**config.mk**
```make
export PLATFORM = ihp-sg13g2
export DESIGN_NAME = vec_lut_seq_flat
export DESIGN_NICKNAME = d
export VERILOG_FILES = /design/src/rtl/vec_lut_pkg.sv /design/src/rtl/vec_lut_seq_if.sv /design/src/rtl/lut_interp_lane.sv /design/src/rtl/vec_lut_seq.sv /design/src/flat_wrapper.sv
export SDC_FILE = /design/constraint.sdc
export NUM_CORES = 1
export LEC_CHECK = 0
export BUFFER_PORTS_ARGS = -buffer_cell sg13g2_buf_4
export CAP_MARGIN = 20
export CORE_MARGIN = 35
export CORE_UTILIZATION = 35
export CTS_CLUSTER_DIAMETER = 120
export DETAILED_ROUTE_END_ITERATION = 8
export PLACE_DENSITY = 0.67
export REMOVE_ABC_BUFFERS = 1
export SLEW_MARGIN = 0
export SYNTH_ARGS = -nofsm -noshare
export SYNTH_HDL_FRONTEND = slang
export SYNTH_SLANG_ARGS = --single-unit
```
**constraint.sdc**
```tcl
create_clock -name CLK -period 3.2 [get_ports CLK]
set_clock_uncertainty 0.05 [all_clocks]
set_input_delay 0.64 -clock CLK [delete_from_list [all_inputs] [get_ports CLK]]
set_output_delay 0.64 -clock CLK [all_outputs]
set_load 0.005 [all_outputs]
```
**src/rtl/vec_lut_pkg.sv**
```systemverilog
// Shared types, default sizes and element field helpers for the vector LUT sequencer.
package vec_lut_pkg;

    localparam int unsigned DefLanes    = 8;
    localparam int unsigned DefInw      = 8;
    localparam int unsigned DefRomDepth = 16;
    localparam int unsigned DefWordSize = 16;

    typedef enum logic [1:0] {
        StIdle,
        StIssue,
        StDrain,
        StDone
    } state_e;

    // ROM index lives in the top addrw bits of an inw-bit element.
    function automatic int unsigned lut_index(logic [31:0] elem, int unsigned inw,
                                              int unsigned addrw);
        logic [31:0] sh;
        sh = elem >> (inw - addrw);
        return sh & ((32'd1 << addrw) - 32'd1);
    endfunction

    function automatic int unsigned lut_frac(logic [31:0] elem, int unsigned fracw);
        return elem & ((32'd1 << fracw) - 32'd1);
    endfunction

endpackage

```
**src/rtl/vec_lut_seq_if.sv**
```systemverilog
// Input vector, ROM port and result vector handshakes of the LUT sequencer.
interface vec_lut_seq_if
    import vec_lut_pkg::*;
#(
    parameter int unsigned LANES    = DefLanes,
    parameter int unsigned INW      = DefInw,
    parameter int unsigned ROMDEPTH = DefRomDepth,
    parameter int unsigned WORDSIZE = DefWordSize
);
    localparam int unsigned ADDRW = $clog2(ROMDEPTH);

    logic                      in_valid;
    logic                      in_ready;
    logic [LANES*INW-1:0]      in_vec;
    logic [ADDRW-1:0]          rom_addr;
    logic [WORDSIZE-1:0]       rom_data;
    logic                      out_valid;
    logic                      out_ready;
    logic [LANES*WORDSIZE-1:0] out_vec;
    logic                      busy;

    modport slave (
        input  in_valid, in_vec, rom_data, out_ready,
        output in_ready, rom_addr, out_valid, out_vec, busy
    );

    modport master (
        output in_valid, in_vec, rom_data, out_ready,
        input  in_ready, rom_addr, out_valid, out_vec, busy
    );

endinterface

```
**src/rtl/lut_interp_lane.sv**
```systemverilog
// Combinational linear interpolation a + ((b-a)*frac >>> FRACW); used only with LUT_INTERP_EN.
module lut_interp_lane #(
    parameter int unsigned WORDSIZE = 16,
    parameter int unsigned FRACW    = 4
) (
    input  logic [WORDSIZE-1:0] a,
    input  logic [WORDSIZE-1:0] b,
    input  logic [FRACW-1:0]    frac,
    output logic [WORDSIZE-1:0] result
);
    localparam int unsigned PW = WORDSIZE + 1 + FRACW;

    logic signed [WORDSIZE:0] diff;
    logic signed [PW-1:0]     prod;
    logic signed [PW-1:0]     step;
    logic                     unused_step_hi;

    assign diff = $signed({1'b0, b}) - $signed({1'b0, a});
    assign prod = PW'(diff) * $signed(PW'({1'b0, frac}));
    assign step = prod >>> FRACW;

    // The step never leaves [a, b], so modulo-2^WORDSIZE addition is exact.
    assign result         = a + WORDSIZE'(step);
    assign unused_step_hi = ^step[PW-1:WORDSIZE];

endmodule

```
**src/rtl/vec_lut_seq.sv**
```systemverilog
// Serial ROM lookup sequencer: one vector in, one ROM read per lane, assembled vector out.
// Define LUT_INTERP_EN for two reads per lane and linear interpolation on the fraction bits.
module vec_lut_seq
    import vec_lut_pkg::*;
#(
    parameter int unsigned LANES    = DefLanes,
    parameter int unsigned INW      = DefInw,
    parameter int unsigned ROMDEPTH = DefRomDepth,
    parameter int unsigned WORDSIZE = DefWordSize
) (
    input logic          CLK,
    input logic          RST,
    vec_lut_seq_if.slave bus
);
    localparam int unsigned ADDRW = $clog2(ROMDEPTH);
    localparam int unsigned FRACW = INW - ADDRW;
`ifdef LUT_INTERP_EN
    localparam int unsigned NREADS = 2 * LANES;
`else
    localparam int unsigned NREADS = LANES;
`endif
    localparam int unsigned SHIFT = (NREADS / LANES) - 1;
    localparam int unsigned CNTW  = $clog2(NREADS + 1);
    localparam int unsigned LW    = (LANES > 1) ? $clog2(LANES) : 1;
    localparam logic [CNTW-1:0]  LastRead = CNTW'(NREADS - 1);
    localparam logic [ADDRW-1:0] TopIdx   = ADDRW'(ROMDEPTH - 1);

    state_e                         state_q, state_d;
    logic [LANES-1:0][INW-1:0]      vec_q;
    logic [LANES-1:0][WORDSIZE-1:0] res_q;
    logic [CNTW-1:0]                issue_q;
    logic [CNTW-1:0]                cap_q;
    logic                           accept;
    logic                           cap_en;
    logic [LW-1:0]                  issue_lane;
    logic [LW-1:0]                  cap_lane;
    logic [ADDRW-1:0]               issue_idx;
    logic [WORDSIZE-1:0]            cap_word;

`ifdef LUT_INTERP_EN
    logic [WORDSIZE-1:0] a_q;
    logic [WORDSIZE-1:0] interp_res;
    logic [FRACW-1:0]    cap_frac;

    assign cap_frac = FRACW'(lut_frac(32'(vec_q[cap_lane]), FRACW));

    lut_interp_lane #(
        .WORDSIZE (WORDSIZE),
        .FRACW    (FRACW)
    ) u_interp (
        .a      (a_q),
        .b      (bus.rom_data),
        .frac   (cap_frac),
        .result (interp_res)
    );

    assign cap_word = interp_res;
`else
    assign cap_word = bus.rom_data;
`endif

    assign bus.in_ready  = (state_q == StIdle) & ~RST;
    assign bus.out_valid = (state_q == StDone);
    assign bus.busy      = (state_q != StIdle);
    assign bus.out_vec   = res_q;

    assign accept   = bus.in_valid & bus.in_ready;
    // Reads lag their issue by one cycle; DRAIN picks up the last word.
    assign cap_en   = ((state_q == StIssue) && (issue_q != '0)) || (state_q == StDrain);
    assign cap_lane = LW'(cap_q >> SHIFT);

    always_ff @(posedge CLK) begin
        if (RST) begin
            state_q <= StIdle;
        end else begin
            state_q <= state_d;
        end
    end

    always_comb begin
        state_d = state_q;
        unique case (state_q)
            StIdle:  if (accept) state_d = StIssue;
            StIssue: if (issue_q == LastRead) state_d = StDrain;
            StDrain: state_d = StDone;
            StDone:  if (bus.out_ready) state_d = StIdle;
            default: state_d = StIdle;
        endcase
    end

    always_comb begin
        issue_lane = LW'(issue_q >> SHIFT);
        issue_idx  = ADDRW'(lut_index(32'(vec_q[issue_lane]), INW, ADDRW));
`ifdef LUT_INTERP_EN
        // Odd reads fetch the upper neighbour, saturating at the last entry.
        if (issue_q[0] && (issue_idx != TopIdx)) begin
            issue_idx = issue_idx + ADDRW'(1);
        end
`endif
        bus.rom_addr = '0;
        if (state_q == StIssue) begin
            bus.rom_addr = issue_idx;
        end
    end

    always_ff @(posedge CLK) begin
        if (RST) begin
            vec_q   <= '0;
            res_q   <= '0;
            issue_q <= '0;
            cap_q   <= '0;
`ifdef LUT_INTERP_EN
            a_q     <= '0;
`endif
        end else begin
            if (accept) begin
                vec_q   <= bus.in_vec;
                issue_q <= '0;
                cap_q   <= '0;
            end
            if (state_q == StIssue) begin
                issue_q <= issue_q + CNTW'(1);
            end
            if (cap_en) begin
                cap_q <= cap_q + CNTW'(1);
`ifdef LUT_INTERP_EN
                if (!cap_q[0]) begin
                    a_q <= bus.rom_data;
                end else begin
                    res_q[cap_lane] <= cap_word;
                end
`else
                res_q[cap_lane] <= cap_word;
`endif
            end
        end
    end

endmodule
```
**src/flat_wrapper.sv**
```systemverilog
// flat-port wrapper written by rule: the top's interface ports become plain ports
module vec_lut_seq_flat import vec_lut_pkg::*;
#(
    parameter int unsigned LANES    = DefLanes,
    parameter int unsigned INW      = DefInw,
    parameter int unsigned ROMDEPTH = DefRomDepth,
    parameter int unsigned WORDSIZE = DefWordSize
)
  (CLK, RST, bus_in_valid, bus_in_vec, bus_rom_data, bus_out_ready, bus_in_ready, bus_rom_addr, bus_out_valid, bus_out_vec, bus_busy);
  vec_lut_seq_if #(.LANES(LANES), .INW(INW), .ROMDEPTH(ROMDEPTH), .WORDSIZE(WORDSIZE)) bus_i ();
  input logic CLK;
  input logic RST;
  input wire logic [$bits(bus_i.in_valid)-1:0] bus_in_valid;
  input wire logic [$bits(bus_i.in_vec)-1:0] bus_in_vec;
  input wire logic [$bits(bus_i.rom_data)-1:0] bus_rom_data;
  input wire logic [$bits(bus_i.out_ready)-1:0] bus_out_ready;
  output wire logic [$bits(bus_i.in_ready)-1:0] bus_in_ready;
  output wire logic [$bits(bus_i.rom_addr)-1:0] bus_rom_addr;
  output wire logic [$bits(bus_i.out_valid)-1:0] bus_out_valid;
  output wire logic [$bits(bus_i.out_vec)-1:0] bus_out_vec;
  output wire logic [$bits(bus_i.busy)-1:0] bus_busy;
  assign bus_i.in_valid = bus_in_valid;
  assign bus_i.in_vec = bus_in_vec;
  assign bus_i.rom_data = bus_rom_data;
  assign bus_i.out_ready = bus_out_ready;
  assign bus_in_ready = bus_i.in_ready;
  assign bus_rom_addr = bus_i.rom_addr;
  assign bus_out_valid = bus_i.out_valid;
  assign bus_out_vec = bus_i.out_vec;
  assign bus_busy = bus_i.busy;
  vec_lut_seq #(.LANES(LANES), .INW(INW), .ROMDEPTH(ROMDEPTH), .WORDSIZE(WORDSIZE)) u_core (.CLK(CLK), .RST(RST), .bus(bus_i));
endmodule
```
Yosys cells after proc, flatten, opt, wreduce, memory -nomap -nowiden
Cells that the tools add are included.
Widths: inputs -> output; s select.
- output and inout bits: 135
- flip-flop bits (word level): 202
- eq/ne operators: 7
- bitwise logic cells: 3
- multiplexer cells: 13
- reductions and logical operators: 9
- magnitude comparators: 3
- add/sub/neg operators: 2
- operators by type and width (operator ; number):
    $bwmux 128 ; 1
    $demux 16 s3 ; 1
    $bmux 8 s3 ; 1
    $mux 16 ; 1
    $mux 4 ; 4
    $add 4x1->4 const B ; 2
    $lt 3x4->1 const B ; 2
    $mux 8 ; 1
    $pmux 2 s4 ; 1
    $mux 2 ; 3
    $reduce_bool 2->1 ; 3
    $eq 2x2->1 const B ; 2
    $eq 4x3->1 const B ; 1
    $ne 2x2->1 const B ; 2
    $reduce_bool 4->1 ; 1
    $ge 3x1->1 const B ; 1
    $reduce_and 3->1 ; 1
    $and 1x1->1 ; 2
    $eq 2x1->1 const B ; 1
    $logic_and 1x1->1 ; 2
    $logic_not 2->1 ; 1
    $ne 2x1->1 const B ; 1
    $logic_or 1x1->1 ; 1
    $not 1->1 ; 1

Longest topological paths before layout
Gate-level depths: netlist of the first run.
- depth in word-level cells: 5
- depth in mapped cells: 8
- mapped depth without buffers: 4

Least setup slack after synthesis of the first run
OpenSTA, ideal clock, no wires.
- kind: input to output
- start point: input port RST
- end point: output port bus_in_ready
- cell stages on the path: 2
- setup slack: 1.624 ns
- arrival time: 0.886 ns
- path through: buf_4 -> nor3_1
- word-level cells in the longest chain between the ends: 2
- ends and longest elaborated chain (element ; line ; source):
    start, declared ; flat_wrapper.sv:12 ; input logic RST;
    $not 1->1 ; vec_lut_seq.sv:62 ; assign bus.in_ready = (state_q == StIdle) & ~RST;
    $and 1x1->1 ; vec_lut_seq.sv:62 ;
    end, declared ; flat_wrapper.sv:17 ; output wire logic [$bits(bus_i.in_ready)-1:0] bus_in_ready;
No other way between the ends.

Worst setup path in the final report of the first run
- start point: register u_core.issue_q[0]
- end point: output port bus_rom_addr[1]
- word-level cells in the longest chain between the ends: 3
- ends and longest elaborated chain (element ; line ; source):
    start, declared ; vec_lut_seq.sv:31 ; logic [CNTW-1:0] issue_q;
    start signal, assigned ; vec_lut_seq.sv:122 ; issue_q <= issue_q + CNTW'(1);
    $bmux 8 s3 ; vec_lut_seq.sv:93 ; issue_idx = ADDRW'(lut_index(32'(vec_q[issue_lane]), INW, ADDRW));
    $mux 8 (not written as such) ; vec_lut_seq.sv:93 ;
    $mux 4 ; vec_lut_seq.sv:101 ; if (state_q == StIssue) begin
    end, declared ; flat_wrapper.sv:18 ; output wire logic [$bits(bus_i.rom_addr)-1:0] bus_rom_addr;
No other way between the ends. The select of a mux whose other input is x is not followed.

==> results of run 1 <==
## logic make-up (layout without fill, tap and decap cells)
family          Yosys count  count (layout)  synth area share
flops                   169             169             0.574
compound gates           54              54            0.0343
mux                     136             136             0.182
buf+inv                  73             309            0.0556
simple gates            256             256             0.153
other cells               1             169          0.000503
xor+xnor                  1               1           0.00101
## path summary, 6_finish.rpt
path / slack, ns / cells past startpoint / from / to
setup / recovery: 0.96 / 5 / u_core.issue_q[0]$_SDFFE_PP0P_ / bus_rom_addr[1]
hold / removal: 0.24 / 2 / u_core.vec_q[46]$_SDFFE_PP0P_ / u_core.vec_q[46]$_SDFFE_PP0P_
setup reg to reg: 1.23 / 5 / u_core.issue_q[0]$_SDFFE_PP0P_ / u_core.bus.out_vec[125]$_SDFFE_PP0P_
hold reg to reg: 0.24 / 2 / u_core.vec_q[46]$_SDFFE_PP0P_ / u_core.vec_q[46]$_SDFFE_PP0P_
## flip-flops by register name (all words and copies together) (netlist names)
| name | count |
|---|---|
| u_core.issue_q | 4 |
| u_core.vec_q | 32 |
| u_core.cap_q | 3 |
| u_core.state_q | 2 |
| u_core.bus.out_vec | 128 |
## area by class of cell
type	instances	area, µm²
Timing Repair Buffer	247	3140
Clock inverter	9	49.0
Clock buffer	49	1500
Sequential cell	169	8280
Fill cell	2243	20200
Multi-Input combinational cell	447	5350
Tie cell	169	1230
Inverter	4	21.8
## power by group
| part | switching (W) | internal (W) |
|---|---|---|
| Sequential | 0.0000148 | 0.00291 |
| Clock | 0.000696 | 0.00149 |
| Combinational | 0.000106 | 0.0000905 |
## routing by layer
metal / GRT usage / wire length [µm] / up-vias
Metal5: 0 / 0 / -
Metal4: 0 / 23 / 0
Metal3: 0.104 / 16400 / 8
Metal2: 0.138 / 17500 / 2429
Metal1: - / - / 3063
## cells in the mapped netlist (7+ instances only)
cell type / instances / share of area
mux2_1: 128 / 0.16
buf_8: 8 / 0.013
buf_4: 13 / 0.013
nor2b_1: 145 / 0.091
nand2_1: 76 / 0.038
a21oi_1: 16 / 0.010
o21ai_1: 37 / 0.023
dfrbpq_1: 169 / 0.57
mux4_1: 8 / 0.021
buf_2: 9 / 0.0057
nor2_1: 7 / 0.0035
buf_1: 38 / 0.019
## worst register-to-register path, stage delays in order (launching register included)
cell	delay, ns
dfrbpq_1	0.35
or4_1	0.19
a21o_2	0.15
nand4_1	0.64
buf_2	0.31
mux2_1	0.17
## metrics by stage
stage	util	cell area (µm²)	hold WS, ns	std cells
after floorplan	-	14900	0.222	789
after global placement	0.453	18000	0.232	1036
after detailed placement	0.453	18000	0.236	1036
after CTS	0.492	19600	0.245	1094
after global routing	0.492	19600	0.253	1094
final	0.492	19600	0.240	1094
==> out/qor.txt, run 1 <==
Area Overhead vs Synth: 35.6%
DR WL/cell: 31.0 µm
CTS tree: done
arrival time at the worst endpoint: 1.55 ns
Setup Viol. Count Final: 0
commonest non-fill, non-tap cells in the layout: buf_4, dfrbpq_1, tiehi
Cell Chain, Critical Path: buf_1 > mux4_1 > nand2_1 > a21oi_1 > buf_4
initial antenna violation count: 0
crit path buf inv count: 2
setup TNS: 0 ns
row count: 52
post-CTS sizing: 0
routed via count: 5500
1st-pass router iterations: 4
Hold Crit Class: register to register
Slew HR: 0.695
CTS sink count: 169
total power: 0.00531 W
ys flop type: dfrbpq_1
CTS HTree Levels: 5
Port Buffer Count: 186
Netlist cell types: 28
total grt overflow: 0
GPL Wtd Cong: 0.558
die width: 273 µm
largest net degree at the start of global routing: 17
leakage power: 1410 nW
critical path peak fanout: 8
maximum buffer depth of the clock tree: 3
layout cell share with drive strength beyond 1: 0.218
GRT Overall Usage: 0.0598
Post-Syn Instances: 690
Hold Vio Cnt, Final: 0
setup bufs post-CTS: 0
overall routed net length: 34000 µm
Starting DRT DRC Count: 161
starting density of the core: 0.363
NumNets Final: 1171
Period Utilization, post-route: 0.701
first-pass GRT wire length: 48800 µm
Crit. End Element: output pin
# IOs: 219
pins over their fanout limit: 1
n_diodes: 0
# DRC: 0
Skew-Pair Late Insertion Delay: 0.37 ns
hold buffer count at CTS: 0
Num CTS Buffers: 49
Vias/cell: 5.03
achievable clock frequency: 0.446 GHz
Crit-path slowest cell: dfrbpq_1
post-detail-place hpwl: 27200 µm
total die area: 74600 µm²
post-synthesis sequential area ratio: 0.574
syn_area_per_cell: 20.9 µm²
commonest non-fill, non-tap cell in the layout: buf_4
core area: 39800 µm²
FF+latch count, synth: 169
clock root buffer: buf_8
ANT nets after route: 0
Worst-Margin Slew: 0.765 ns
VDD IR-drop max: 8.88 mV
RSZ-0062 raised after global routing: false
num tapcells: 0
power per cell area: 271 nW/µm²
pre-CTS setup slack: 1.13 ns
number of global-route vias before repair: 6068
Die Ht: 273 µm
Critical Path Start Type: register
Top Family by Delay on Critical Path: buffers and inverters
Reg clk slew, reported paths: 0.02 ns
outcome: finished, violations left
Netlist Area Pre-Place: 14400 µm²
min cycle time layout: 2.24 ns
Ys Warns: 1
fin. max-slew vios: 0
slowest stage delay, CP: 0.35 ns
crit path kind: register to output pin
max cap viols: 0
Final WS setup: 0.957 ns
failing checks: fanout limit
critical path required time: 2.51 ns
Power figures use the tool's default switching activity.
==> run 2, diff against run 1 <==
--- a/config.mk
+++ b/config.mk
@@ -11,7 +11,7 @@
 export CORE_UTILIZATION = 35
 export CTS_CLUSTER_DIAMETER = 120
 export DETAILED_ROUTE_END_ITERATION = 8
-export PLACE_DENSITY = 0.67
+export PLACE_DENSITY = 0.69
 export REMOVE_ABC_BUFFERS = 1
 export SLEW_MARGIN = 0
 export SYNTH_ARGS = -nofsm -noshare
==> constraint.sdc (replaced) <==
create_clock -name CLK -period 1.85 [get_ports CLK]
set_clock_uncertainty 0.05 [all_clocks]
set_input_delay 0.37 -clock CLK [delete_from_list [all_inputs] [get_ports CLK]]
set_output_delay 0.37 -clock CLK [all_outputs]
set_load 0.005 [all_outputs]
==> run 2 against run 1 <==
Against the previous run:
- the run still ends with fanout limit unresolved
- sequential power grew 73%
- highest routed layer unchanged
- register-to-register slack got worse by 0.87 ns
- cell area grew 1.2%
- die area stayed put
- largest power group unchanged
- total power increased by 73%
- clock power up 73%
- non-clock buffer count up 14
- clock-buffer cell count unchanged
==> out/qor.txt, run 2 (same netlist as run 1, synthesis figures left out) <==
outcome: finished, violations left
failing checks: fanout limit
clock root buffer: buf_8
Period Utilization, post-route: 0.923
Area Overhead vs Synth: 37.2%
first-pass GRT wire length: 48500 µm (-0.62%)
overall routed net length: 34100 µm (+0.56%)
arrival time at the worst endpoint: 1.29 ns (-0.26 ns)
Setup Viol. Count Final: 0 (unchanged)
crit path kind: register to output pin
WL Metal3: 17500 µm (+6.8%)
Critical Path Start Type: register
flop2flop setup slack: 0.36 ns (-0.87 ns)
maximum buffer depth of the clock tree: 3 (unchanged)
number of global-route vias before repair: 6106 (+0.63%)
DR WL/cell: 30.8 µm (-0.71%)
Final WS setup: 0.142 ns (-0.815 ns)
max cap viols: 0 (unchanged)
setup TNS: 0 ns (unchanged)
achievable clock frequency: 0.586 GHz
VDD IR-drop max: 10.0 mV (+13%)
CTS tree: done
GPL Wtd Cong: 0.566 (+1.4%)
largest net degree at the start of global routing: 17 (unchanged)
GRT Overall Usage: 0.0597 (-0.000128)
cell total after placement: 1050 (+1.4%)
power per cell area: 464 nW/µm² (+71%)
ANT nets after route: 0 (unchanged)
Reg clk slew, reported paths: 0.03 ns (about the same)
pins over their fanout limit: 1 (unchanged)
Port Buffer Count: 186 (unchanged)
initial antenna violation count: 0 (unchanged)
Vias/cell: 5.06 (+0.64%)
min cycle time layout: 1.71 ns
final non-filler cell total: 1108 (+1.3%)
# IOs: 219 (unchanged)
fin. max-slew vios: 0 (unchanged)
slowest stage delay, CP: 0.27 ns (-0.08 ns)
Cell Chain, Critical Path: buf_1 > nand2b_1 > a21oi_1 > buf_4
FF+latch area: 8280 µm² (unchanged)
Filler Cell Count: 2255 (+0.53%)
Num CTS Buffers: 49 (unchanged)
Skew-Pair Late Insertion Delay: 0.37 ns (about the same)
# DRC: 0 (unchanged)
Crit-path slowest cell: nand2b_1
CTS HTree Levels: 5 (unchanged)
pre-CTS setup slack: 0.298 ns (-0.829 ns)
footprint of the multi-input gates: 5350 µm² (unchanged)
row count: 52 (unchanged)
critical path required time: 1.43 ns (-1.08 ns)
max reg flops: 128 (unchanged)
total die area: 74600 µm² (unchanged)
critical path peak fanout: 8 (unchanged)
Starting DRT DRC Count: 197 (+22%)
Hold Crit Class: input pin to register
n_diodes: 0 (unchanged)
commonest non-fill, non-tap cells in the layout: buf_4, dfrbpq_1, tiehi
CTS sink count: 169 (unchanged)
Worst-Margin Slew: 0.402 ns (-0.362 ns)
Metal2 WL: 16500 µm (-6.1%)
post-detail-place hpwl: 27400 µm (+0.83%)
core area: 39800 µm² (unchanged)
RSZ-0062 raised after global routing: false
NumNets Final: 1185 (+1.2%)
Crit. End Element: output pin
Hold Vio Cnt, Final: 0 (unchanged)
total grt overflow: 0 (unchanged)
highest routed layer: Metal4
layout cell share with drive strength beyond 1: 0.233 (+0.0153)
die width: 273 µm (unchanged)
leakage power: 1400 nW (-0.70%)
num tapcells: 0 (unchanged)
routed via count: 5606 (+1.9%)
Slew HR: 0.840 (+0.145)
Die Ht: 273 µm (unchanged)
commonest non-fill, non-tap cell in the layout: buf_4
Metal4 Routed Length: 171 µm (+640%)
starting density of the core: 0.363 (unchanged)
1st-pass router iterations: 4 (unchanged)
[run 2: cell types whose count changed in the layout (fill, tap and decap cells not counted), sizes merged]
cell	delta
buf	+14
[run 2: repair_timing]
action / CTS / global route
setup buffers: 0 / 0
hold buffers: 0 / 0
gates resized for setup: 0 / 3
endpoints found under the setup margin: 0 / 3
[run 2: path summary, 6_finish.rpt]
path | from | end | cells after the start
max | u_core.state_q[1]$_SDFFE_PP0P_ | bus_rom_addr[0] | 4
min | bus_in_vec[60] | u_core.vec_q[60]$_SDFFE_PP0P_ | 3
max reg2reg | u_core.state_q[0]$_SDFFE_PP0P_ | u_core.bus.out_vec[57]$_SDFFE_PP0P_ | 5
min reg2reg | u_core.vec_q[61]$_SDFFE_PP0P_ | u_core.vec_q[61]$_SDFFE_PP0P_ | 2
[run 2: routing by layer]
layer | GRT usage | vias up
Metal1 | - | 3092
Metal2 | 0.130 | 2484
Metal3 | 0.110 | 30
Metal4 | 0 | 0
Metal5 | 0 | -
[run 2: area by class of cell]
class | instances | share of cell area
tie cells | 169 | 0.0620
clock inverters | 9 | 0.00247
multi-input cells | 447 | 0.270
repair buffers | 261 | 0.170
flip-flops and latches | 169 | 0.418
inverters | 4 | 0.00110
clock buffers | 49 | 0.0760
[run 2: report_power, final]
part	internal (W)	switching (W)	total, W
Sequential	0.00503	0.0000221	0.00505
Clock	0.00258	0.00121	0.00379
Combinational	0.000165	0.000189	0.000355
[run 2: stage by stage]
step,util,hold WS [ns],power [W],instance area [µm²]
2_1_floorplan,-,0.222,0.00525,14900
3_3_place_gp,0.458,0.233,0.00544,18200
3_5_place_dp,0.458,0.238,0.00544,18200
4_1_cts,0.497,0.0758,0.00925,19800
5_1_grt,0.497,0.0812,0.00946,19800
6_report,0.497,0.106,0.00919,19800
[run 2: critical path: cells and delay by family, from the launching register on]
kind | cells | cell delay [ns]
DFF | 1 | 0.21
and+or+nand+nor | 1 | 0.27
AOI/OAI and AO/OA | 1 | 0.16
buffers and inverters | 2 | 0.27
